$ cat config.mk
export PLATFORM = asap7
export DESIGN_NAME = dds_poly
export DESIGN_NICKNAME = d
export VERILOG_FILES = /design/src/rtl/dds_pkg.sv /design/src/rtl/dds_voice_seq.sv /design/src/rtl/dds_poly.sv
export SDC_FILE = /design/constraint.sdc
export NUM_CORES = 1
export LEC_CHECK = 0
export BUFFER_PORTS_ARGS = -buffer_cell BUFx2_ASAP7_75t_R
export CORE_MARGIN = 0.75
export CORE_UTILIZATION = 45
export CORNER = TC
export DETAILED_ROUTE_END_ITERATION = 6
export PLACE_DENSITY = 0.73
export SYNTH_ARGS = -nofsm -noshare
export SYNTH_HDL_FRONTEND = slang
export SYNTH_HIERARCHICAL = 1
export SYNTH_MINIMUM_KEEP_SIZE = 0
export SYNTH_SLANG_ARGS = --single-unit
$ cat constraint.sdc
# times in ps, capacitances in fF
create_clock -name i_clk -period 430 [get_ports i_clk]
set_input_delay 64.5 -clock i_clk [delete_from_list [all_inputs] [get_ports i_clk]]
set_output_delay 64.5 -clock i_clk [all_outputs]
set_load 5 [all_outputs]
$ cat src/rtl/dds_pkg.sv
// Shared types and default widths for the polyphonic DDS.
package dds_pkg;

    typedef enum logic [1:0] {
        S_CLEAR = 2'd0,
        S_READ  = 2'd1,
        S_ADD   = 2'd2,
        S_WRITE = 2'd3
    } state_t;

    localparam int DEF_ACC_W   = 32;
    localparam int DEF_PHASE_W = 10;

endpackage

$ cat src/rtl/dds_voice_seq.sv
// Voice sequencer: one clear sweep after reset, then READ/ADD/WRITE per voice.
//   state   | meaning
//   S_CLEAR | zero one voice's memories per cycle, writes refused
//   S_READ  | latch operands of the current voice; holds while run=0
//   S_ADD   | form the next accumulator value
//   S_WRITE | write back, emit output, advance to the next voice
module dds_voice_seq
    import dds_pkg::*;
#(
    parameter int NUM_VOICES = 8,
    parameter int VOICE_W    = $clog2(NUM_VOICES)
) (
    input  logic               clk,
    input  logic               reset,
    input  logic               run,
    output logic [VOICE_W-1:0] voice,
    output logic [VOICE_W-1:0] clear_idx,
    output logic               clear_en,
    output logic               latch_en,
    output logic               add_en,
    output logic               wb_en,
    output logic               wr_ready
);

    localparam logic [VOICE_W-1:0] LAST = VOICE_W'(NUM_VOICES - 1);

    state_t state;
    state_t state_nxt;

    always_ff @(posedge clk) begin
        if (reset) begin
            state     <= S_CLEAR;
            clear_idx <= '0;
            voice     <= '0;
        end else begin
            state <= state_nxt;
            if (clear_en) begin
                clear_idx <= (clear_idx == LAST) ? '0 : clear_idx + 1'b1;
            end
            if (wb_en) begin
                voice <= (voice == LAST) ? '0 : voice + 1'b1;
            end
        end
    end

    always_comb begin
        state_nxt = state;
        case (state)
            S_CLEAR: state_nxt = (clear_idx == LAST) ? S_READ : S_CLEAR;
            S_READ:  state_nxt = run ? S_ADD : S_READ;
            S_ADD:   state_nxt = S_WRITE;
            S_WRITE: state_nxt = S_READ;
            default: state_nxt = S_CLEAR;
        endcase
    end

    always_comb begin
        clear_en = 1'b0;
        latch_en = 1'b0;
        add_en   = 1'b0;
        wb_en    = 1'b0;
        wr_ready = 1'b1;
        case (state)
            S_CLEAR: begin
                clear_en = 1'b1;
                wr_ready = 1'b0;
            end
            S_READ:  latch_en = run;
            S_ADD:   add_en   = 1'b1;
            S_WRITE: wb_en    = 1'b1;
            default: wr_ready = 1'b0;
        endcase
    end

endmodule

$ cat src/rtl/dds_poly.sv
// Time-multiplexed polyphonic phase accumulator: one shared adder serves all
// voices, each voice updated once per 3*NUM_VOICES-cycle frame.
module dds_poly
    import dds_pkg::*;
#(
    parameter int NUM_VOICES = 8,
    parameter int ACC_W      = DEF_ACC_W,
    parameter int PHASE_W    = DEF_PHASE_W,
    parameter int VOICE_W    = $clog2(NUM_VOICES)
) (
    input  logic               i_clk,
    input  logic               i_reset,
    input  logic               i_run,
    input  logic               i_wr_valid,
    input  logic [VOICE_W-1:0] i_wr_voice,
    input  logic [ACC_W-1:0]   i_wr_tuning,
    input  logic               i_wr_enable,
    input  logic               i_wr_sync,
    output logic               o_wr_ready,
    output logic               o_valid,
    output logic [VOICE_W-1:0] o_voice,
    output logic [PHASE_W-1:0] o_phase,
    output logic               o_frame_end
);

    localparam logic [VOICE_W:0]   VOICE_COUNT = (VOICE_W + 1)'(NUM_VOICES);
    localparam logic [VOICE_W-1:0] LAST        = VOICE_W'(NUM_VOICES - 1);

    logic [VOICE_W-1:0] voice;
    logic [VOICE_W-1:0] clear_idx;
    logic               clear_en;
    logic               latch_en;
    logic               add_en;
    logic               wb_en;
    logic               wr_ready;

    dds_voice_seq #(
        .NUM_VOICES(NUM_VOICES),
        .VOICE_W   (VOICE_W)
    ) u_seq (
        .clk      (i_clk),
        .reset    (i_reset),
        .run      (i_run),
        .voice    (voice),
        .clear_idx(clear_idx),
        .clear_en (clear_en),
        .latch_en (latch_en),
        .add_en   (add_en),
        .wb_en    (wb_en),
        .wr_ready (wr_ready)
    );

    logic [ACC_W-1:0]      acc_mem    [NUM_VOICES];
    logic [ACC_W-1:0]      tuning_mem [NUM_VOICES];
    logic [NUM_VOICES-1:0] en_mem;

    logic [ACC_W-1:0] acc_op;
    logic [ACC_W-1:0] tuning_op;
    logic             en_op;
    logic [ACC_W-1:0] sum;

    logic accept;
    logic wr_hit;
    logic sync_hit;
    logic kill_q;
    logic kill;

    assign o_wr_ready = wr_ready & ~i_reset;
    assign accept     = i_wr_valid & o_wr_ready & ({1'b0, i_wr_voice} < VOICE_COUNT);
    assign wr_hit     = accept & (i_wr_voice == voice);
    assign sync_hit   = wr_hit & i_wr_sync;
    assign kill       = kill_q | sync_hit;

    // A sync to the in-flight voice cannot touch acc_mem (its operands are
    // already latched), so it is remembered and applied at writeback.
    always_ff @(posedge i_clk) begin
        if (clear_en) begin
            acc_mem[clear_idx]    <= '0;
            tuning_mem[clear_idx] <= '0;
            en_mem[clear_idx]     <= 1'b0;
        end
        if (accept) begin
            tuning_mem[i_wr_voice] <= i_wr_tuning;
            en_mem[i_wr_voice]     <= i_wr_enable;
            if (i_wr_sync && !wr_hit) begin
                acc_mem[i_wr_voice] <= '0;
            end
        end
        if (wb_en) begin
            acc_mem[voice] <= kill ? '0 : sum;
        end
    end

    always_ff @(posedge i_clk) begin
        if (latch_en) begin
            acc_op    <= acc_mem[voice];
            tuning_op <= tuning_mem[voice];
            en_op     <= en_mem[voice];
        end
        if (add_en) begin
            sum <= en_op ? acc_op + tuning_op : acc_op;
        end
    end

    always_ff @(posedge i_clk) begin
        if (i_reset) begin
            kill_q <= 1'b0;
        end else if (wb_en) begin
            kill_q <= 1'b0;
        end else if (sync_hit) begin
            kill_q <= 1'b1;
        end
    end

    always_ff @(posedge i_clk) begin
        if (i_reset) begin
            o_valid     <= 1'b0;
            o_frame_end <= 1'b0;
            o_voice     <= '0;
            o_phase     <= '0;
        end else begin
            o_valid     <= wb_en;
            o_frame_end <= wb_en && (voice == LAST);
            if (wb_en) begin
                o_voice <= voice;
                o_phase <= kill ? '0 : sum[ACC_W-1 -: PHASE_W];
            end
        end
    end

endmodule

==> results of run 1 <==
## layout by cell type, fill, tap and decap left out, types with 9 or more instances in the layout
master and count:
BUFx2 95, AOI21x1 10, AND4x1 31, NAND3x1 10, DFFHQNx1 641, INVx1 236
AND2x2 92, MAJx2 23, BUFx16f 32, BUFx6f 37, OR4x1 84, OAI21x1 349
BUFx10 12, XOR2x2 35, NAND2x1 114, AO21x1 186, INVx3 9, OAI22x1 299
OA21x2 266, XNOR2x2 27, OR3x1 54, OR2x2 45, AOI211x1 10, BUFx3 62
OA211x2 138, AO221x1 29, NOR2x1 164, AND3x1 47
## Yosys cell counts, drive strengths merged, types with 35 or more instances
library cell | n | area share, %
AND2 | 92 | 1.8
AND3 | 49 | 0.95
AO21 | 187 | 3.6
BUF | 330 | 5.4
DFFHQN | 641 | 41
INV | 244 | 2.4
NAND2 | 115 | 2.2
NOR2 | 164 | 3.2
OA21 | 266 | 6.0
OA211 | 138 | 3.6
OAI21 | 349 | 9.0
OAI22 | 299 | 9.6
OR2 | 45 | 0.87
OR3 | 54 | 1.0
OR4 | 86 | 1.9
XOR2 | 35 | 1.2
## flip-flops by register name, summed over array words and instances (netlist names)
name,cells
sum,32
o_frame_end,1
o_voice,3
kill_q,1
en_mem,8
tuning_mem,256
acc_mem,256
u_seq/voice,3
tuning_op,32
o_phase,10
acc_op,32
u_seq/clear_idx,3
o_valid,1
u_seq/state,2
en_op,1
## logic make-up after synthesis
kind of cell | Yosys count | share of synthesized area, %
xor+xnor | 66 | 2.35
simple gates | 659 | 13.4
flops | 641 | 41.3
compound gates | 1314 | 34.5
buf+inv | 574 | 7.77
fa+ha+maj | 24 | 0.711
## power groups by stage
stage,clock (uW),sequential (uW),combinational [uW]
final,1320,3240,1470
after floorplan,0,3030,1560
after CTS,1320,3240,1470
after global routing,1370,3270,1540
after global placement,0,3300,1450
after detailed placement,0,3300,1460
## layout make-up
type	count	area, um2	share of cell area [%]
Tap cell	293	8.54	1.81
Sequential cell	641	187	39.6
Multi-Input combinational cell	2063	231	48.9
Clock inverter	13	1.69	0.358
Inverter	244	10.9	2.31
Clock buffer	52	13.6	2.88
Timing Repair Buffer	198	19.8	4.19
## through the flow
stage	cells	utilization [%]	power, uW
2_1_floorplan	3278	-	4600
3_3_place_gp	3406	45.4	4740
3_5_place_dp	3406	45.4	4760
4_1_cts	3501	47.1	6030
5_1_grt	3504	47.2	6180
6_report	3504	47.2	6030
## what timing repair did
action                     CTS  global route
hold buffers                30             3
setup endpoints to repair    0             1
resized for setup            0             1
hold endpoints to repair   160             9
## worst paths after layout
path | end | cells after the start
worst max register to register | sum[16] | 10
worst min-delay path | tuning_mem[7][23] | 2
worst max-delay path | sum[16] | 10
worst min register to register | acc_mem[7][7] | 1
## critical path: stages, from the launching register on
cell and delay [ps]:
DFFHQNx1 62, INVx1 26, FAx1 33, MAJx2 39, OA221x2 37, OR3x1 44, AO21x1 27, OA211x2 37
XNOR2x1 25, OR4x1 38, OA211x2 38
## per-layer routing
layer,track usage (%),wire length (um),vias to the layer above
M1,-,-,11300
M2,26.3,3920,17000
M3,21.7,4890,1665
M4,1.61,918,137
M5,1.07,116,0
M6,0,0,0
M7,0,0,-
==> flow_summary.yaml, run 1 <==
run_status:
  status: "finished clean"
pwr:
  ir_drop_v: 0.00542
  powerDensity_nw_per_um2: 12800
  p_leak_uw: 0.465
  pwr-share-comb_pct: 24.4
  p_switching_uw: 1900
  clkPwrFrac_pct: 21.8
  switching_share_pct: 31.5
  p_seq_share_pct: 53.8
  p_int_uw: 4130
route:
  remaining_drc_errors: 0
  drt-total-wl_um: 9850
  dr.pass1.iters: 4
  drtAntennaViolNets: 0
  dr.first_iter.drc_count: 646
  wl_per_cell_um: 2.81
  vias_per_cell: 8.61
  vias: 30200
global_route:
  grt_max_degree: 131
  grt_use_total_pct: 10.5
  grt_pass1_wl_um: 15000
  grt_pass1_vias: 26600
  grt_overflow: 0
die:
  die-area_um2: 1100
  chipHeight_um: 33.2
  start_util_pct: 45.2
  ios: 57
  die_w_um: 33.2
  core_area_um2: 1000
  rows: 117
place:
  dpl_cell_area_um2: 455
  dp_hpwl_um: 6190
  port_buffers: 56
  dp_worst_setup_slack_ps: 23.8
  gp_congestion: 0.560
final_layout:
  diodes: 0
  layout.nets: 3226
  drive_gt1_share_pct: 28.8
  post-route-cell-area_um2: 472
  areaGrowthSynthToFinish_pct: 4.30
  fillCellCount: 4659
worst_setup_path:
  worstPathRequired_ps: 514
  critical_path_arrival_ps: 500
  r2r-start: "tuning_op[1]"
  endpoint_kind: "flop"
  rrSetupSlack_ps: 14
  path_max_fanout: 5
  critPathKind: "flop to flop"
  crit_start: "tuning_op[1]"
  start_kind: "flop"
sta:
  max-slew-margin-rel_pct: 11.8
  rsz0062_at_grt: "false"
  timing.hold.ws_ps: 7.51
  hold_violations: 0
  setup_tns_ps: 0
  timing.final.ws_setup_ps: 13.6
  min_period_over_period_pct: 96.8
  skew_ps: 12.7
  finalCriticalPeriod_ps: 416
  worstMarginPinSlew_ps: 282
  setup_violations: 0
  drv_slew: 0
  fmax_mhz: 2400
clock_tree:
  postCtsSetupBuffers: 0
  cts.sinks: 641
  cts_htree_levels: 2
  cts_tree: "built"
  clk_pin_slew_ps: 18
  clockBufferDepth: 3
  cts_root_buf: "BUFx8"
  insertion_delay_ps: 99
  numCtsBuffers: 36
synthesis:
  avgSynthCellArea_um2: 0.138
  yosysWarningCount: 33
  yosysSeqAreaShare_pct: 41.3
  synth.cell_area_um2: 453
  synthCells: 3278
  synth_seq_cells: 641
  async_flop_share_pct: 0
  synthDistinctLibCells: 45
  synth-main-ff-cell: "DFFHQNx1"
  synthesis.nets: 3320
worst_hold_path:
  min_from: "i_wr_tuning[23]"
  hp-class: "primary input to flop"
run:
  drv_cap: 0
Note: power is estimated with default switching activity, not from simulation.
==> run 2: changes to the inputs <==
Settings changed: HOLD_SLACK_MARGIN set to 15.0, MAX_ROUTING_LAYER set to M5.
==> run 2 against run 1 <==
Effect of this change:
- power is 0.44% lower
- maximum frequency is 0.18% higher
- non-clock buffer count is 12 higher
- sequential power hardly changed
==> flow_summary.yaml, run 2 (synthesis results as in run 1) <==
run_status:
  status: "finished clean"
clock_tree:
  cts_tree: "built"
  cts_root_buf: "BUFx8"
  cts.sinks: 641
  numCtsBuffers: 36
  postCtsSetupBuffers: 0
  cts_htree_levels: 2
  clockBufferDepth: 3
  clk_pin_slew_ps: 18
  insertion_delay_ps: 95
die:
  chipHeight_um: 33.2
  ios: 57
  die_w_um: 33.2
  core_area_um2: 1000
  start_util_pct: 45.2
  rows: 117
  die-area_um2: 1100
route:
  dr.pass1.iters: 6
  vias: 30100
  drt-total-wl_um: 9910
  wl_per_cell_um: 2.82
  dr.first_iter.drc_count: 690
  vias_per_cell: 8.56
  drtAntennaViolNets: 0
  remaining_drc_errors: 0
final_layout:
  drive_gt1_share_pct: 29.0
  fillCellCount: 4785
  final_cell_mix: "DFFHQNx1 (641), OAI21x1 (349), OAI22x1 (299)"
  layout_commonest_cell: "DFFHQNx1"
  layout.nets: 3238
  areaGrowthSynthToFinish_pct: 4.21
  fin_cells: 3512
  diodes: 0
  final_util_pct: 47.1
  reg_top3: "acc_mem (256), tuning_mem (256)"
global_route:
  grt_max_degree: 71
  grt_overflow: 0
  grt_pass1_vias: 26500
  grt_pass1_wl_um: 15000
  grt_use_total_pct: 13.7
worst_hold_path:
  hp-class: "primary input to flop"
sta:
  max-slew-margin-rel_pct: 27.5
  skew_ps: 10.1
  rsz0062_at_grt: "false"
  hold_violations: 0
  worstMarginPinSlew_ps: 232
  setup_tns_ps: 0
  setup_violations: 0
  timing.hold.ws_ps: 20.5
  min_period_over_period_pct: 96.7
  fmax_mhz: 2410
  drv_slew: 0
  finalCriticalPeriod_ps: 416
run:
  drv_cap: 0
worst_setup_path:
  critPathKind: "flop to flop"
  start_kind: "flop"
  worstPathRequired_ps: 513
  endpoint_kind: "flop"
  path_max_fanout: 5
  critical_path_arrival_ps: 498
  rrSetupSlack_ps: 14
place:
  port_buffers: 56
  dp.cells: 3395
  dp_hpwl_um: 6230
  gp_congestion: 0.607
pwr:
  power.total_uw: 6010
  powerDensity_nw_per_um2: 12700
  p_leak_uw: 0.462
  ir_drop_v: 0.00471
[run 2: cell count changes in the layout (fill, tap and decap cells not counted), moves of 2 or more]
cell and delta:
BUFx2 +20, BUFx3 -12, BUFx6f +5, BUFx4f +4
BUFx24 -2, INVx8 -2
[run 2: critical path: stages, from the launching register on]
cell      delay [ps]
DFFHQNx1          63
INVx1             28
FAx1              30
MAJx2             39
OA221x2           37
OR3x1             44
AO21x1            27
OA211x2           37
XNOR2x1           25
OR4x1             38
OA211x2           37
[run 2: cell type report]
cell class	count	area, um2	share of cell area, %
Timing Repair Buffer	210	20.1	4.26
Sequential cell	641	187	39.6
Inverter	244	10.9	2.31
Clock inverter	7	0.758	0.161
Multi-Input combinational cell	2063	231	48.9
Tap cell	293	8.54	1.81
Clock buffer	54	13.8	2.93
[run 2: worst paths after layout]
check,start,cells after the start,to
setup / recovery,acc_op[1],10,sum[16]
setup reg to reg,acc_op[1],10,sum[16]
hold / removal,i_wr_tuning[0],3,tuning_mem[4][0]
hold reg to reg,acc_mem[7][21],1,acc_mem[7][21]
[run 2: per-layer routing]
metal | track usage (%) | wire, um | vias to the layer above
M1 | - | - | 11400
M2 | 25.8 | 3930 | 17000
M3 | 21.9 | 4950 | 1567
M4 | 2.05 | 892 | 121
M5 | 1.25 | 140 | 0
M6 | - | 0 | 0
M7 | - | 0 | -
[run 2: metrics by stage]
| stage | instance area [um2] | setup WS [ps] |
|---|---|---|
| 5_1_grt | 472 | 6.59 |
| 2_1_floorplan | 453 | 40.6 |
| 6_report | 472 | 14.4 |
| 3_5_place_dp | 453 | 25.6 |
| 4_1_cts | 472 | 17.8 |
| 3_3_place_gp | 453 | 26.9 |
[run 2: repair_timing]
item	4_1_cts	5_1_grt
hold buffers	52	4
endpoints found under the hold margin	272	10
gates resized for setup	0	0
[run 2: where the power goes]
part	switching [uW]	leakage, uW	internal (uW)
sequential	608	0.143	2640
combinational	653	0.298	820
clock	615	0.0219	675
==> run 3: changes to the inputs <==
Settings changed: RECOVER_POWER set to 50.
==> run 3 against run 2 <==
Effect of this change:
- the flow now finishes with violations (slew limit)
- sequential cell count stayed put
- combinational power hardly changed
- via count is 0.30% higher
- maximum frequency is 0.48% lower
- clock power hardly changed
- worst hold slack better by 0.23 ps
- non-clock buffer count stayed put
- cell area is 0.22% lower
- routed wire length hardly changed
- cell count stayed put
- first-iteration DRC count is 9.6% lower
- clock skew hardly changed
- critical path type unchanged
- critical endpoint unchanged
- highest routed layer unchanged
==> flow_summary.yaml, run 3 (synthesis results as in run 1) <==
final_layout:
  seq_area_um2: 187
  layout_commonest_cell: "DFFHQNx1"
  fillCellCount: 4803
  reg_top3: "acc_mem (256), tuning_mem (256)"
  multi_input_area_um2: 231
  drive_gt1_share_pct: 28.9
  final_util_pct: 47.0
  final_cell_mix: "DFFHQNx1 (641), OAI21x1 (349), OAI22x1 (299)"
  areaGrowthSynthToFinish_pct: 3.98
  diodes: 0
  layout.nets: 3238
clock_tree:
  cts_htree_levels: 2
  cts_tree: "built"
  cts.sinks: 641
  clk_pin_slew_ps: 18
  post_cts_resized: 0
  numCtsBuffers: 36
  cts_root_buf: "BUFx8"
  postCtsSetupBuffers: 0
  insertion_delay_ps: 95
  clockBufferDepth: 3
sta:
  drv_slew: 31
  finalCriticalPeriod_ps: 418
  setup_tns_ps: 0
  rsz0062_at_grt: "false"
  worstMarginPinSlew_ps: 329
  skew_ps: 10.1
  hold_violations: 0
  min_period_over_period_pct: 97.1
  setup_violations: 0
  fmax_mhz: 2390
  max-slew-margin-rel_pct: -2.87
worst_setup_path:
  critical_path_arrival_ps: 499
  worstPathRequired_ps: 511
  crit_slowest_cell: "DFFHQNx1"
  endpoint_kind: "flop"
  cp_cell_sequence: "INVx1 > FAx1 > MAJx2 > OA221x2 > OR3x1 > AO21x1 > OA211x2 > XNOR2x1 > OR4x1 > OA211x2"
  crit_start: "acc_op[1]"
  r2r_end: "sum[16]"
  crit_path_max_incr_delay_ps: 64
  rrSetupSlack_ps: 12
  critPathKind: "flop to flop"
  cp_num_buf_inv: 1
  reg2reg_depth: 10
  start_kind: "flop"
  r2r-start: "acc_op[1]"
  cp_top_family: "compound AO/OA/AOI/OAI gates"
  crit_top_cell: "OA211x2"
  path_max_fanout: 5
route:
  dr.first_iter.drc_count: 624
  remaining_drc_errors: 0
  routed-wl-m4_um: 893
  dr.pass1.iters: 6
  route.m3.wl_um: 4940
  vias_per_cell: 8.59
  drt-total-wl_um: 9900
  wl_per_cell_um: 2.82
  drtAntennaViolNets: 0
  vias: 30200
  m2_length_um: 3920
run_status:
  status: "finished, violations left"
  violations: "slew limit"
die:
  ios: 57
  die_w_um: 33.2
  chipHeight_um: 33.2
  rows: 117
  die-area_um2: 1100
  core_area_um2: 1000
  start_util_pct: 45.2
worst_hold_path:
  worstHoldEndpoint: "tuning_mem[4][0]"
  min_from: "i_wr_tuning[0]"
  hp-class: "primary input to flop"
  min_path_cells: 3
place:
  port_buffers: 56
  dp_hpwl_um: 6230
  gp_congestion: 0.607
pwr:
  p_leak_uw: 0.459
  power.total_uw: 6000
  ir_drop_v: 0.00473
  powerDensity_nw_per_um2: 12700
global_route:
  grt_use_total_pct: 13.7
  grt_max_degree: 71
  grt_overflow: 0
  grt_pass1_wl_um: 15000
  grt_pass1_vias: 26500
run:
  drv_cap: 0
## run 3: worst reg2reg max path, delay by kind of cell (launching register included)
family,cells,stage delay [ps]
and+or+nand+nor,2,81
AOI/OAI and AO/OA,4,139
DFF,1,64
buffers and inverters,1,28
xor gates and xnor gates,1,25
adders and majority gates,2,70
## run 3: repair_timing
item | 4_1_cts | 5_1_grt
hold buffers | 52 | 4
hold endpoints to repair | 272 | 10
setup endpoints to repair | 0 | 0
## run 3: worst max-delay path by stage
stage / end / depth (start not counted)
after floorplan: sum[16] / 10
after detailed placement: sum[16] / 10
after global routing: acc_mem[0][9] / 6
after global placement: sum[28] / 10
after CTS: sum[16] / 10
final: sum[16] / 10
## run 3: power breakdown
group / switching, uW / internal (uW) / leakage [uW]
Clock: 615 / 675 / 0.0219
Combinational: 653 / 818 / 0.294
Sequential: 607 / 2640 / 0.143
## run 3: area by class of cell
type,instances,area share [%]
tap,293,1.81
timing repair buffer,210,4.09
multi-input combinational,2063,49.0
clock inverter,7,0.161
sequential,641,39.7
inverter,244,2.30
clock buffer,54,2.94
## run 3: stage by stage
step	hold slack, ps	worst slack (ps)	cell area [um2]	std cells
2_1_floorplan	50.1	40.6	453	3278
3_3_place_gp	51.3	26.9	453	3395
3_5_place_dp	51.1	25.6	453	3395
4_1_cts	15.0	17.8	472	3508
5_1_grt	15.4	4.63	471	3512
6_report	20.7	12.3	471	3512
## run 3: per-layer routing
layer	share of wire (%)	vias to the layer above	global-route usage (%)
M1	-	11400	-
M2	40	17100	25.8
M3	50	1594	21.9
M4	9.0	122	2.05
M5	1.5	0	1.25
M6	0	0	-
M7	0	-	-
